[src/rtl/nw_pkg.sv]
// nw_pkg: shared definitions for the Needleman-Wunsch fill sequencer.
//   - default score width, gap penalty, match/mismatch scores
//   - traceback arrow encodings (one-hot: lx / up / diag)
//   - fill sequencer state enum
//   - 2-bit nucleotide codes
package nw_pkg;

    localparam int SW_DEF   = 9;
    localparam int GAP_DEF  = -2;
    localparam int MATCH    = 1;
    localparam int MISMATCH = -1;

    localparam logic [2:0] ARROW_LX   = 3'b100;
    localparam logic [2:0] ARROW_UP   = 3'b010;
    localparam logic [2:0] ARROW_DIAG = 3'b001;

    localparam logic [1:0] NT_A = 2'd0;
    localparam logic [1:0] NT_C = 2'd1;
    localparam logic [1:0] NT_G = 2'd2;
    localparam logic [1:0] NT_T = 2'd3;

    typedef enum logic [2:0] {
        IDLE    = 3'd0,
        INIT    = 3'd1,
        ISSUE   = 3'd2,
        CAPTURE = 3'd3,
        DONE    = 3'd4
    } nw_state_e;

endpackage

[src/rtl/nw_row_buf.sv]
// nw_row_buf: one row of the score matrix, N+1 entries of SW bits.
// Ports:
//   clk              clock
//   we/waddr/wdata   single synchronous write port
//   raddr_a/rdata_a  combinational read port (entry j, the "up" score)
//   raddr_b/rdata_b  combinational read port (entry j-1, the "left" score)
// Contents are not reset; the fill sequencer initialises every entry
// before any of them is read.
module nw_row_buf #(
    parameter  int N  = 8,
    parameter  int SW = 9,
    localparam int AW = $clog2(N + 1)
) (
    input  logic                 clk,
    input  logic                 we,
    input  logic [AW-1:0]        waddr,
    input  logic signed [SW-1:0] wdata,
    input  logic [AW-1:0]        raddr_a,
    output logic signed [SW-1:0] rdata_a,
    input  logic [AW-1:0]        raddr_b,
    output logic signed [SW-1:0] rdata_b
);

    logic signed [SW-1:0] mem [0:N];

    always_ff @(posedge clk) begin
        if (we) begin
            mem[waddr] <= wdata;
        end
    end

    assign rdata_a = mem[raddr_a];
    assign rdata_b = mem[raddr_b];

endmodule

[src/rtl/nw_fill_ctrl.sv]
// nw_fill_ctrl: sequencer for the Needleman-Wunsch score-matrix fill.
// Walks cells (i,j), i,j = 1..N, row-major. For each cell it presents
// diag/up/lx and the match flag to an external max-cell unit (ISSUE),
// then captures the cell score and arrow (CAPTURE), writing the arrow to
// the traceback memory. One row of scores lives in nw_row_buf.
//
// Ports:
//   clk, rst            clock, synchronous active-high reset
//   start               one-cycle pulse, accepted only in IDLE
//   a_idx, b_idx        character indices (i-1, j-1)
//   a_char, b_char      characters returned combinationally
//   value               1 when a_char == b_char (to max cell)
//   diag, up, lx        signed operands to the max cell
//   max_in, symbol_in   score and arrow from the max cell
//   tb_we/addr/data     traceback write port, addr = (i-1)*N + (j-1)
//   busy                first INIT cycle through last CAPTURE
//   done                one-cycle pulse after the last cell
//   final_score         score(N,N), held until the next accepted start
//   state               current sequencer state (debug)
//
// Optional build macro NW_SCORE_OUT_EN adds score_we / score_data, which
// mirror each traceback write with the cell score itself.
module nw_fill_ctrl
    import nw_pkg::*;
#(
    parameter  int N   = 8,
    parameter  int GAP = GAP_DEF,
    parameter  int SW  = SW_DEF,
    localparam int IW  = $clog2(N),
    localparam int JW  = $clog2(N + 1),
    localparam int AW  = $clog2(N * N)
) (
    input  logic                 clk,
    input  logic                 rst,
    input  logic                 start,
    output logic [IW-1:0]        a_idx,
    output logic [IW-1:0]        b_idx,
    input  logic [1:0]           a_char,
    input  logic [1:0]           b_char,
    output logic                 value,
    output logic signed [SW-1:0] diag,
    output logic signed [SW-1:0] up,
    output logic signed [SW-1:0] lx,
    input  logic signed [SW-1:0] max_in,
    input  logic [2:0]           symbol_in,
    output logic                 tb_we,
    output logic [AW-1:0]        tb_addr,
    output logic [2:0]           tb_data,
    output logic                 busy,
    output logic                 done,
    output logic signed [SW-1:0] final_score,
    output nw_state_e            state
`ifdef NW_SCORE_OUT_EN
    ,
    output logic                 score_we,
    output logic signed [SW-1:0] score_data
`endif
);

    localparam logic signed [SW-1:0] GAP_S = SW'(GAP);

    logic [IW-1:0]        i_m1;     // row index i-1
    logic [IW-1:0]        j_m1;     // column index j-1
    logic [JW-1:0]        k;        // INIT entry counter, 0..N
    logic signed [SW-1:0] border;   // INIT: k*GAP; fill: score(i,0) = i*GAP
    logic signed [SW-1:0] diag_r;
    logic signed [SW-1:0] lx_r;

    logic [JW-1:0]        j_idx;
    logic                 last_col;
    logic                 last_row;
    logic                 active;

    logic                 wr_en;
    logic [JW-1:0]        wr_addr;
    logic signed [SW-1:0] wr_data;
    logic signed [SW-1:0] rd_up;
    logic signed [SW-1:0] rd_left;

    assign j_idx    = JW'(j_m1) + JW'(1);
    assign last_col = (j_m1 == IW'(N - 1));
    assign last_row = (i_m1 == IW'(N - 1));
    assign active   = (state == ISSUE) || (state == CAPTURE);

    // Row buffer write port. Besides INIT and the per-cell score write,
    // entry 0 takes score(i-1,0) during the first ISSUE of each row; that
    // keeps the border write off the CAPTURE cycle, which already owns the
    // port for entry N. Entry 0 is never needed as an operand because the
    // j=1 diag and lx come from diag_r / lx_r.
    always_comb begin
        wr_en   = 1'b0;
        wr_addr = '0;
        wr_data = '0;
        case (state)
            INIT: begin
                wr_en   = 1'b1;
                wr_addr = k;
                wr_data = border;
            end
            ISSUE: begin
                if (j_m1 == '0) begin
                    wr_en   = 1'b1;
                    wr_addr = '0;
                    wr_data = diag_r;
                end
            end
            CAPTURE: begin
                wr_en   = 1'b1;
                wr_addr = j_idx;
                wr_data = max_in;
            end
            default: ;
        endcase
    end

    nw_row_buf #(
        .N  (N),
        .SW (SW)
    ) u_row_buf (
        .clk     (clk),
        .we      (wr_en),
        .waddr   (wr_addr),
        .wdata   (wr_data),
        .raddr_a (j_idx),
        .rdata_a (rd_up),
        .raddr_b (j_idx - JW'(1)),
        .rdata_b (rd_left)
    );

    // Operands are only driven while a cell is in flight.
    // For j>1 the left neighbour is already in the buffer at j-1
    // (written by the previous CAPTURE); at j=1 it is the row border in lx_r.
    assign a_idx   = i_m1;
    assign b_idx   = j_m1;
    assign value   = active && (a_char == b_char);
    assign diag    = active ? diag_r : '0;
    assign up      = active ? rd_up  : '0;
    assign lx      = !active ? '0 : ((j_m1 == '0) ? lx_r : rd_left);
    assign tb_addr = tb_we ? (AW'(i_m1) * AW'(N) + AW'(j_m1)) : '0;
    assign tb_data = tb_we ? symbol_in : '0;

`ifdef NW_SCORE_OUT_EN
    assign score_we   = tb_we;
    assign score_data = tb_we ? max_in : '0;
`endif

    always_ff @(posedge clk) begin
        if (rst) begin
            state       <= IDLE;
            i_m1        <= '0;
            j_m1        <= '0;
            k           <= '0;
            border      <= '0;
            diag_r      <= '0;
            lx_r        <= '0;
            final_score <= '0;
            tb_we       <= 1'b0;
            busy        <= 1'b0;
            done        <= 1'b0;
        end else begin
            done <= 1'b0;
            case (state)
                IDLE: begin
                    if (start) begin
                        state       <= INIT;
                        final_score <= '0;
                        i_m1        <= '0;
                        j_m1        <= '0;
                        k           <= '0;
                        border      <= '0;
                        busy        <= 1'b1;
                    end
                end
                INIT: begin
                    k      <= k + JW'(1);
                    border <= border + GAP_S;
                    if (k == JW'(N)) begin
                        state  <= ISSUE;
                        j_m1   <= '0;
                        diag_r <= '0;
                        lx_r   <= GAP_S;
                        border <= GAP_S;    // score(1,0)
                    end
                end
                ISSUE: begin
                    state <= CAPTURE;
                    tb_we <= 1'b1;
                end
                CAPTURE: begin
                    tb_we  <= 1'b0;
                    diag_r <= rd_up;        // old up becomes next diag
                    lx_r   <= max_in;
                    if (!last_col) begin
                        j_m1  <= j_m1 + IW'(1);
                        state <= ISSUE;
                    end else if (!last_row) begin
                        i_m1   <= i_m1 + IW'(1);
                        j_m1   <= '0;
                        diag_r <= border;           // score(i,0), old i
                        lx_r   <= border + GAP_S;   // score(i+1,0)
                        border <= border + GAP_S;
                        state  <= ISSUE;
                    end else begin
                        final_score <= max_in;
                        busy        <= 1'b0;
                        done        <= 1'b1;
                        state       <= DONE;
                    end
                end
                DONE: begin
                    state <= IDLE;
                end
                default: begin
                    state <= IDLE;
                end
            endcase
        end
    end

endmodule

[config.mk]
export PLATFORM = ihp-sg13g2
export DESIGN_NAME = nw_fill_ctrl
export DESIGN_NICKNAME = d
export VERILOG_FILES = /design/src/rtl/nw_pkg.sv /design/src/rtl/nw_row_buf.sv /design/src/rtl/nw_fill_ctrl.sv
export SDC_FILE = /design/constraint.sdc
export NUM_CORES = 1
export LEC_CHECK = 0
export BUFFER_PORTS_ARGS = -buffer_cell sg13g2_buf_2
export CAP_MARGIN = 10
export CELL_PAD_IN_SITES_DETAIL_PLACEMENT = 1
export CELL_PAD_IN_SITES_GLOBAL_PLACEMENT = 1
export CORE_ASPECT_RATIO = 1.5
export CORE_MARGIN = 20
export CORE_UTILIZATION = 35
export DETAILED_ROUTE_END_ITERATION = 8
export GPL_ROUTABILITY_DRIVEN = 0
export PLACE_DENSITY_LB_ADDON = 0.15
export SYNTH_ARGS = -nofsm -noshare
export SYNTH_HDL_FRONTEND = slang
export SYNTH_HIERARCHICAL = 1
export SYNTH_SLANG_ARGS = --single-unit
[constraint.sdc]
create_clock -name clk -period 2 [get_ports clk]
set_clock_uncertainty 0.15 [all_clocks]
set_input_delay 0.4 -clock clk [delete_from_list [all_inputs] [get_ports clk]]
set_output_delay 0.4 -clock clk [all_outputs]
set_load 0.02 [all_outputs]
* Word level (Yosys, flattened, before mapping) *
Memory sizes are Yosys's and may differ from the RTL's.
Cells that the tools add are included.

word-level totals
  register bits after elaboration = 52
  memory bits (writable) = 81
  input bits = 19
  output and inout port bits = 58
  logic and storage cells = 102
  memories = 1

operators by class
  $add $sub $neg = 7
  equality and inequality tests = 13
  multiplexer cells = 50
  bitwise operators = 2
  reductions and logical operators = 18

memory list
  memory         depth  width  read ports  clocked after Yosys merged registers in  write ports  RTL line          source
  u_row_buf.mem  9      9      2           0                                        1            nw_row_buf.sv:24  logic signed [SW-1:0] mem [0:N];

operators with widths
  kind                                            count
  2-to-1 mux 9 bit                                17
  one-hot mux 9 bit (2 select lines)              3
  one-hot mux 9 bit (3 select lines)              2
  2-to-1 mux 3 bit                                11
  one-hot mux 4 bit (2 select lines)              2
  AND reduction 4 bit                             4
  one-hot mux 3 bit (4 select lines)              1
  inequality test 2 bit (second input constant)   5
  adder 9 x 2 -> 9 bit (second input constant)    1
  one-hot mux 3 bit (3 select lines)              1
  nonzero test 2 bit                              4
  2-to-1 mux 1 bit                                7
  adder 3 x 1 -> 3 bit (second input constant)    2
  adder 6 x 3 -> 6 bit                            1
  == test 3 x 2 -> 1 bit (second input constant)  2
  == test 3 bit (second input constant)           2
  zero test 3 bit                                 2
  2-to-1 mux 6 bit                                1
  one-hot mux 1 bit (2 select lines)              3
  one-hot mux 3 bit (2 select lines)              1
  AND reduction 2 bit                             3
  adder 3 x 1 -> 4 bit (second input constant)    1
  adder 4 x 1 -> 4 bit (second input constant)    1
  == test 4 bit (second input constant)           1
  11 further kinds                                12

* Longest topological paths before layout *
Gate-level depths: netlist (run 1).

  word-level depth = 5
  mapped depth = 10
  gate-level depth less buffers = 8

* By module *
Netlist (run 1), hierarchy kept.

by module, submodules not included
  module        times used  cells an instance  area each (um^2)  seq. area each (um^2)
  nw_row_buf    1           319                8,580.3           3,968.1
  nw_fill_ctrl  1           424                6,043.3           2,498.4

* Least setup slack after synthesis (run 1) *
No wires, ideal clock.

  kind = register to output
  start = reg j_m1[0] (netlist: b_idx[0])
  end = out up[4]
  data arrival time = 1,387 ps
  required time = 1,450 ps
  setup slack = 63 ps
  stages on the path, launching flop included = 9
  buffers on the path = 2
  cell sequence = dfrbpq_1 > buf_8 > nand2_1 > xnor2_1 > buf_4 > mux2_1 > mux4_1 > mux2_1 > and2_1

between the ends
  word-level cells in the longest chain between the ends = 3

RTL lines
  element                   RTL line             source
  start: declaration        nw_fill_ctrl.sv:63   logic [IW-1:0] j_m1;
  start signal: assignment  nw_fill_ctrl.sv:194  j_m1 <= j_m1 + IW'(1);
  adder 3 x 1 -> 4 bit      nw_fill_ctrl.sv:80   assign j_idx = JW'(j_m1) + JW'(1);
  net j_idx[2]              nw_fill_ctrl.sv:69   logic [JW-1:0] j_idx;
  memory read (9 x 9 bit)   --
  net rd_up[4]              nw_fill_ctrl.sv:77   logic signed [SW-1:0] rd_up;
  2-to-1 mux 9 bit          nw_fill_ctrl.sv:137  assign up = active ? rd_up : '0;
  end: declaration          nw_fill_ctrl.sv:42   output logic signed [SW-1:0] up,

The timed path passes the listed nets, and every way through them passes these cells.

* Final worst setup path (run 1) *
  start = reg j_m1[0] (netlist: b_idx[0])
  end = out up[1]

The elaborated chain is that of the path after synthesis.

==> impl_metrics.tcl, run 1 <==
set metrics [dict create \
    status "complete, but fails checks" \
    violations "max-fanout violations, negative setup slack" \
    drv_fanout 1 \
    syn_area_um2 14600 \
    worstPathMaxFanout 7 \
    yosys.cell_count.top_type "mux2_1" \
    worst_ir_drop_vdd_uv 4760 \
    tap_cells 0 \
    synth_area_leaders "dfrbpq_1, mux2_1, mux4_1" \
    maxSlewHeadroom_pct 87.8 \
    ant_nets 0 \
    core_um2 40900 \
    seq_area_frac_synth_pct 44.2 \
    drive_gt1_share_pct 23.8 \
    cts_sinks 132 \
    regArea_um2 6470 \
    io_pins 77 \
    cts_root_buf "buf_8" \
    power_density_nw_per_um2 382 \
    cts_tree "done" \
    grt_max_degree 17 \
    clock_path_buffers 3 \
    drtPass1Iterations 4 \
    metal2_length_mm 20.2 \
    drc 0 \
    grt_pass1_wl_mm 52.2 \
    nFillCells 2650 \
    die_w_um 207 \
    path_clk_slew_ps 30 \
    rsz0062_at_grt "yes" \
    wl_per_cell_um 32.0 \
    wirelength_mm 35.1 \
    max-cap-violations 0 \
    hpwlAfterDp_mm 26.6 \
    setup_viol 27 \
    cts_made_buffers 49 \
    first_iter_violations 355 \
    endpoint_kind "output pin" \
    syn_avg_cell_area_um2 19.7 \
    nets 1111 \
    cp_data_arrival_time_ps 1710 \
    finalHoldViolations 0 \
    rr_worst_depth 14 \
    antenna_found_initial 0 \
    worstSetupStartpointType "flop" \
    min_period_ps 2260 \
    metal3_wirelength_mm 13.7 \
    drt-vias-per-instance 5.83 \
    die_h_um 290 \
    synth_flop_cell "dfrbpq_1" \
    p_total_mw 7.35 \
    hold_path_depth 3 \
    tightest_slew_ps 307 \
    die_area_um2 60100 \
    final_cells 1094 \
    dp.cells 995 \
    clk_latency_ps 380 \
    critPathKind "reg2out" \
    synth_cell_type_count 37 \
    vias 6383 \
    max_freq_mhz 442 \
    ys_ff_latch 132 \
    synth_warnings 4 \
    syn2layout_area_growth_pct 31.7 \
    grt_pass1_vias 6945 \
    fin_crit_sh_pct 113 \
    num_rows 65 \
    htreeDepth 5 \
    syn_inst 743 \
    synthTopCellsByCount "mux2_1, dfrbpq_1, nand2_1" \
    min_path_type "in2reg" \
    grt_usage_pct 7.83 \
    fin_ws_ps -261 \
    wl_metal4_mm 1.21 \
    diodes 0 \
    cp_data_required_time_ps 1450 \
    setup_tns_ps -3630 \
    leakage_nw 1410 \
    yosys.area.top_type_share_pct 44.2 \
    grt_overflow_total 0 \
    start_util_pct 35.7 \
    slew_violations 0 \
    placement.io_buffers 76 \
    yosysTopAreaCell "dfrbpq_1" \
    multi_input_area_um2 7280 \
]
-- area by class of cell --
| type | count | share of cell area [%] |
|---|---|---|
| clock buffers | 49 | 7.81 |
| clock inverters | 4 | 0.113 |
| inverters | 18 | 0.546 |
| multi-input cells | 529 | 37.8 |
| flip-flops and latches | 132 | 33.6 |
| tie cells | 133 | 5.01 |
| repair buffers | 229 | 15.1 |
-- cells in the final DEF (no fill, tap or decap), types with 8 or more instances in the layout --
| master | instances |
|---|---|
| buf_2 | 89 |
| a21oi_1 | 29 |
| nor2b_1 | 15 |
| buf_4 | 8 |
| mux4_1 | 18 |
| inv_1 | 20 |
| a22oi_1 | 13 |
| nor2_1 | 29 |
| mux2_1 | 176 |
| nor3_2 | 9 |
| and2_1 | 49 |
| o21ai_1 | 33 |
| nand3_1 | 8 |
| buf_1 | 79 |
| nor3_1 | 15 |
| buf_8 | 77 |
| dfrbpq_1 | 128 |
| tiehi | 132 |
| buf_16 | 24 |
| a221oi_1 | 10 |
| a21oi_2 | 10 |
| nand2_1 | 42 |
| nand2_2 | 12 |
-- sequential cells by signal, summed over array words and instances (netlist names) --
| name | cells |
|---|---|
| u_row_buf/mem | 81 |
| diag_r | 9 |
| final_score | 9 |
| lx_r | 9 |
| border | 8 |
| k | 4 |
| a_idx | 3 |
| b_idx | 3 |
| state | 3 |
| busy | 1 |
| done | 1 |
| tb_we | 1 |
-- logic make-up after synthesis --
group                     after synthesis  share of synthesized area [%]
DFF                                   132                           44.2
and+or+nand+nor                       223                           13.8
buffers and inverters                  79                           6.97
xor gates and xnor gates                9                          0.893
AOI/OAI and AO/OA                      97                           6.60
muxes                                 200                           27.3
other                                   3                          0.149
-- stage by stage --
step	util (%)	instance area [um2]	hold WS [ps]	setup WS [ps]
2_1_floorplan	-	15600	123	62.7
3_3_place_gp	40.0	16400	142	57.4
3_5_place_dp	40.0	16400	146	36.7
4_1_cts	45.7	18700	52.3	-290
5_1_grt	47.1	19300	63.6	-371
6_report	47.1	19300	87.3	-261
-- timing repair --
| item | 4_1_cts | 5_1_grt |
|---|---|---|
| resized for setup | 86 | 59 |
| setup endpoints to repair | 22 | 104 |
| setup buffers | 27 | 26 |
| cloned | 0 | 0 |
| hold endpoints to repair | 1 | 0 |
| hold buffers | 1 | 0 |
| pin swaps | 10 | 12 |
-- worst paths after layout --
kind / from / endpoint / slack [ps]
max: b_idx[0] / up[1] / -260
min: max_in[0] / final_score[0] / 90
max reg2reg: b_idx[0] / u_row_buf/mem[6][2] / -60
min reg2reg: lx_r[0] / lx_r[0] / 150
-- critical path, stage by stage (launching register included) --
cell,delay (ps)
dfrbpq_2,190
nand2_2,60
xnor2_1,150
buf_8,140
buf_8,80
mux2_1,150
mux4_1,220
mux2_2,170
and2_1,90
buf_8,80
-- layer usage --
layer   vias to the layer above  GRT usage, %  part of all wire (%)
Metal5                        -             0                     0
Metal4                        0         0.219                   3.4
Metal3                      107          10.9                    39
Metal2                     2953          21.3                    57
Metal1                     3323             -                     -
-- where the power goes --
group,internal [mW],switching (mW)
clock,2.38,1.02
sequential,3.63,0.0272
combinational,0.126,0.173
Power figures use the tool's default switching activity.
==> run 2: changes to the inputs <==
--- a/config.mk
+++ b/config.mk
@@ -14,6 +14,7 @@
 export CORE_UTILIZATION = 35
 export DETAILED_ROUTE_END_ITERATION = 8
 export GPL_ROUTABILITY_DRIVEN = 0
+export MAX_ROUTING_LAYER = Metal4
 export PLACE_DENSITY_LB_ADDON = 0.15
 export SYNTH_ARGS = -nofsm -noshare
 export SYNTH_HDL_FRONTEND = slang
==> constraint.sdc (replaced) <==
create_clock -name clk -period 2 [get_ports clk]
set_clock_uncertainty 0.15 [all_clocks]
set_input_delay 0.4 -clock clk [delete_from_list [all_inputs] [get_ports clk]]
set_output_delay 0.4 -clock clk [all_outputs]
set_load 0.05 [all_outputs]
==> run 2 against run 1 <==
Net effect: the run still ends with max-fanout violations, negative setup slack unresolved; clock-buffer cell count is 1 higher; register-to-register slack better by 110 ps; via count is 0.70% lower; sequential cell count stayed put; core utilization is 0.47 points higher; design area is 1.0% higher; worst hold slack worse by 16 ps; critical path depth stayed put; global-route usage is 2.8 points higher; sequential power hardly changed; cell count is 0.27% lower; non-clock buffer count is 4 lower.
==> impl_metrics.tcl, run 2 (synthesis results as in run 1) <==
set metrics [dict create \
    nets 1107 \
    vias 6338 \
    worst_ir_drop_vdd_uv 6000 \
    p_switching_mw 1.22 \
    min_path_type "in2reg" \
    slew_violations 0 \
    cts_root_buf "buf_8" \
    final_common_cell "mux2_1" \
    p_clk_share_pct 46.1 \
    max-cap-violations 0 \
    grt_pass1_vias 6819 \
    power_density_nw_per_um2 378 \
    io_pins 77 \
    p_int_mw 6.14 \
    wl_per_cell_um 31.9 \
    grt_pass1_wl_mm 51.6 \
    wirelength_mm 34.8 \
    holdWs_ps 71.3 \
    seq_power_share_pct 49.6 \
    maxSlewHeadroom_pct 86.1 \
    min_period_ps 2280 \
    cp_data_required_time_ps 1450 \
    crit_path_top_delay_cell "mux4_1" \
    status "complete, but fails checks" \
    placement.io_buffers 76 \
    finalHoldViolations 0 \
    clock_path_buffers 3 \
    cts_made_buffers 49 \
    drv_fanout 1 \
    crit_buf_inv 3 \
    cts_tree "done" \
    path_clk_slew_ps 30 \
    die_area_um2 60100 \
    tap_cells 0 \
    rr_worst_depth 13 \
    tightest_slew_ps 348 \
    endpoint "up[1]" \
    final_cells 1091 \
    grt_max_degree 17 \
    drc 0 \
    pwr-share-comb_pct 4.2 \
    final_area_um2 19500 \
    hpwlAfterDp_mm 26.7 \
    start_util_pct 35.7 \
    leakage_nw 1400 \
    place_ws_ps -18.0 \
    endpoint_kind "output pin" \
    mostFrequentLayoutCells "mux2_1, tiehi, dfrbpq_1, buf_2, buf_8" \
    cts_sinks 132 \
    htreeDepth 5 \
    largest_reg_flops 81 \
    rr_endpoint "u_row_buf/mem[6][8]" \
    drt-vias-per-instance 5.81 \
    crit_chain "nand2_2 > xnor2_1 > buf_8 > buf_8 > mux2_1 > mux4_1 > mux2_1 > and2_2 > buf_8" \
    fin_ws_ps -283 \
    path_depth 9 \
    startpoint "b_idx[1]" \
    fin_util_pct 47.5 \
    diodes 0 \
    dp.cells 996 \
    r2r_slack_ps 50 \
    top_register "u_row_buf/mem" \
    crit_top_cell "buf_8" \
    rsz0062_at_grt "yes" \
    worstPathMaxFanout 7 \
    reg2reg_from "b_idx[0]" \
    syn2layout_area_growth_pct 33.0 \
    dpl_cell_area_um2 16300 \
    grt_usage_pct 10.7 \
    num_rows 65 \
    grt_overflow_total 0 \
    antenna_found_initial 0 \
    cp_data_arrival_time_ps 1730 \
    critPathKind "reg2out" \
    core_um2 40900 \
    clk_latency_ps 370 \
    critPathTopFamily "multiplexers" \
    first_iter_violations 327 \
    fin_crit_sh_pct 114 \
    p_sw_share_pct 16.6 \
    violations "max-fanout violations, negative setup slack" \
    ant_nets 0 \
    drive_gt1_share_pct 24.7 \
    max_stage_delay_ps 230 \
    max_freq_mhz 438 \
    die_w_um 207 \
    cts_hold_buf 0 \
    worstSetupStartpointType "flop" \
    setup_viol 18 \
    die_h_um 290 \
    drtPass1Iterations 4 \
]
## run 2: changes by cell type in the layout (fill, tap and decap cells not counted), sizes merged
cell	delta
dlygate4sd3	-1
buf	-2
## run 2: per-layer routing
layer,vias up,wire (um),GRT usage [%]
Metal2,2902,20100,20.8
Metal5,-,0,-
Metal3,104,13700,11.0
Metal4,0,1030,0.110
Metal1,3332,-,-
## run 2: how the worst min path moves through the flow
stage	start	endpoint	slack [ps]	depth (start not counted)
finish	rst	diag_r[8]	70	2
global route	rst	diag_r[8]	50	2
CTS	rst	diag_r[8]	50	2
detailed placement	final_score[0]	final_score[0]	140	2
global placement	lx_r[0]	lx_r[0]	140	2
floorplan	lx_r[0]	lx_r[0]	120	2
## run 2: timing repair
item                       4_1_cts  5_1_grt
setup endpoints to repair       32      102
setup buffers                   20       21
pin swaps                        6       13
cloned                           0        0
resized for setup              103       79
## run 2: area by class of cell
cell class | instances | area, um2
fillers | 2697 | 21500
clock inverters | 4 | 21.8
inverters | 18 | 111
repair buffers | 225 | 3110
clock buffers | 50 | 1510
multi-input cells | 529 | 7260
tie cells | 133 | 965
flip-flops and latches | 132 | 6470
## run 2: metrics by stage
| stage | TNS, ps | power, mW |
|---|---|---|
| final | -3710 | 7.36 |
| after global routing | -7340 | 7.58 |
| after CTS | -3660 | 7.39 |
| after detailed placement | -71.1 | 3.97 |
| after global placement | 0 | 3.97 |
| after floorplan | 0 | 3.90 |
## run 2: worst reg2reg max path, stage by stage, from the launching register on
cell and delay [ps]:
dfrbpq_2 190, buf_2 90, buf_8 70, buf_8 70, buf_16 80, buf_8 80
buf_16 70, or3_1 180, o21ai_1 100, buf_2 120, nand3_1 130, nor3_2 170
buf_2 150, mux2_1 180
## run 2: power by group through the flow
stage	combinational, mW	clock [mW]	sequential (mW)
6_report	0.313	3.39	3.65
3_3_place_gp	0.289	0	3.68
3_5_place_dp	0.291	0	3.68
5_1_grt	0.348	3.58	3.66
4_1_cts	0.295	3.44	3.65
2_1_floorplan	0.218	0	3.68
==> run 3: changes to the inputs <==
--- a/config.mk
+++ b/config.mk
@@ -5,6 +5,7 @@
 export SDC_FILE = /design/constraint.sdc
 export NUM_CORES = 1
 export LEC_CHECK = 0
+export ABC_AREA = 1
 export BUFFER_PORTS_ARGS = -buffer_cell sg13g2_buf_2
 export CAP_MARGIN = 10
 export CELL_PAD_IN_SITES_DETAIL_PLACEMENT = 1
==> run 3 against run 2 <==
Net effect: the flow still finishes with violations (max-fanout violations, negative setup slack); highest routed layer unchanged; fmax fell by 0.51%; combinational power rose to 4.8 times the previous value; largest power group unchanged; via count rose by 29%.
==> impl_metrics.tcl, run 3 <==
set metrics [dict create \
    status "complete, but fails checks" \
    violations "max-fanout violations, negative setup slack" \
    nets 1515 \
    rsz0062_at_grt "yes" \
    synthMuxAreaShare_pct 0 \
    fin_crit_sh_pct 115 \
    clock_path_buffers 3 \
    min_period_ps 2290 \
    slew_violations 0 \
    power_density_nw_per_um2 446 \
    ant_nets 0 \
    mostFrequentLayoutCells "nand2_1, inv_1, tiehi, dfrbpq_1, nand3_1" \
    yosys.cell_count.top_type "nand2_1" \
    hpwlAfterDp_mm 31.5 \
    syn2layout_area_growth_pct 33.6 \
    core_um2 41200 \
    yosysTopAreaCell "dfrbpq_1" \
    synth_flop_cell "dfrbpq_1" \
    leakage_nw 1320 \
    holdWs_ps 70.1 \
    grt_usage_pct 12.3 \
    maxSlewHeadroom_pct 89.3 \
    top_register "u_row_buf/mem" \
    ys_ff_latch 132 \
    endpoint_kind "output pin" \
    cp_data_required_time_ps 1450 \
    grt_max_degree 17 \
    largest_reg_flops 81 \
    syn_avg_cell_area_um2 13.1 \
    max-cap-violations 0 \
    die_area_um2 60700 \
    max_freq_mhz 436 \
    synth_warnings 4 \
    seq_area_frac_synth_pct 43.7 \
    htreeDepth 5 \
    num_rows 65 \
    die_w_um 208 \
    dpl_cell_area_um2 16700 \
    drt-vias-per-instance 5.46 \
    die_h_um 292 \
    synth_compound_area_share_pct 11.8 \
    synthTopCellsByCount "nand2_1, inv_1, dfrbpq_1" \
    final_common_cell "nand2_1" \
    io_pins 77 \
    cts_tree "done" \
    fin_ws_ps -294 \
    tightest_slew_ps 269 \
    drtPass1Iterations 4 \
    cts_sinks 132 \
    worstPathMaxFanout 6 \
    min_path_type "in2reg" \
    drc 0 \
    setup_viol 19 \
    syn_inst 1135 \
    drv_fanout 1 \
    finalHoldViolations 0 \
    cts_root_buf "buf_8" \
    p_total_mw 8.84 \
    synth_area_leaders "dfrbpq_1, nand2_1, nand3_1" \
    antenna_found_initial 0 \
    cts_made_buffers 49 \
    tap_cells 0 \
    critPathKind "reg2out" \
    synth_comb_area_leader "simple AND/OR/NAND/NOR gates" \
    worstSetupStartpointType "flop" \
    yosys.area.top_type_share_pct 43.7 \
    wirelength_mm 40.1 \
    vias 8174 \
    cp_data_arrival_time_ps 1740 \
    worst_ir_drop_vdd_uv 8620 \
    final_area_um2 19800 \
    synth_cell_type_count 32 \
    wl_per_cell_um 26.7 \
    grt_pass1_vias 8490 \
    drive_gt1_share_pct 20.0 \
    clk_latency_ps 380 \
    synth_xor_area_share_pct 0.686 \
    grt_overflow_total 0 \
    placement.io_buffers 76 \
    path_clk_slew_ps 20 \
    diodes 0 \
    grt_pass1_wl_mm 60.7 \
    syn_area_um2 14800 \
    yosys.area_share.simple_pct 31.7 \
    start_util_pct 36.0 \
    cts_hold_buf 0 \
    first_iter_violations 389 \
]
-- run 3: cell count changes after synthesis, moves of 18 or more --
cell,before,now
and2_1,51,1
inv_1,18,146
mux2_1,178,0
mux4_1,18,0
nand2_1,54,338
nand3_1,8,122
nor2_1,33,55
nor2b_1,16,40
o21ai_1,33,121
-- run 3: final cells by class --
class                   instances  area, um2
multi-input cells             782       6760
flip-flops and latches        132       6470
clock buffers                  49       1500
fillers                      3018      21400
tie cells                     133        965
repair buffers                243       3150
clock inverters                 4       21.8
inverters                     155        916
-- run 3: cells by family (layout without fill, tap and decap cells) --
group / after synthesis / in the layout
DFF: 132 / 132
and+or+nand+nor: 589 / 589
other: 3 / 133
buffers and inverters: 218 / 451
AOI/OAI and AO/OA: 186 / 186
xor gates and xnor gates: 7 / 7
-- run 3: routing by layer --
layer	routed length, um	track usage, %
Metal2	23300	24.0
Metal3	15600	12.7
Metal4	1160	0.151
Metal5	0	-
-- run 3: critical path, stage by stage (launching register included) --
cell	delay, ps
dfrbpq_2	190
nand2_2	60
xnor2_1	130
buf_8	140
buf_16	80
buf_1	70
nor2b_2	100
nand2_2	60
nand3_1	40
nand3_1	140
nand2_2	70
buf_1	80
nor2b_2	120
buf_8	100
-- run 3: path summary, 6_finish.rpt --
| path | from | to | slack [ps] | cells after the start |
|---|---|---|---|---|
| max | b_idx[0] | up[0] | -290 | 13 |
| min | max_in[2] | lx_r[2] | 70 | 3 |
| max reg2reg | b_idx[0] | diag_r[0] | -260 | 24 |
| min reg2reg | u_row_buf/mem[2][0] | u_row_buf/mem[2][0] | 140 | 2 |
-- run 3: where the power goes --
| group | internal [mW] | switching, mW |
|---|---|---|
| logic | 0.595 | 0.911 |
| registers | 3.80 | 0.130 |
| clock network | 2.38 | 1.03 |
| total | 6.77 | 2.07 |
-- run 3: what timing repair did --
item                                    in CTS  in global routing
endpoints found under the setup margin      26                 55
gates resized for setup                    134                 59
setup buffers                               37                 18
pin swaps                                   46                 67
-- run 3: stage by stage --
stage	setup TNS, ps	std cells	setup WS, ps	utilization [%]
after floorplan	0	1265	75.9	-
after global placement	0	1400	17.6	40.6
after detailed placement	0	1400	22.2	40.6
after CTS	-2690	1490	-198	47.0
after global routing	-5660	1498	-422	48.1
final	-2710	1498	-294	48.1
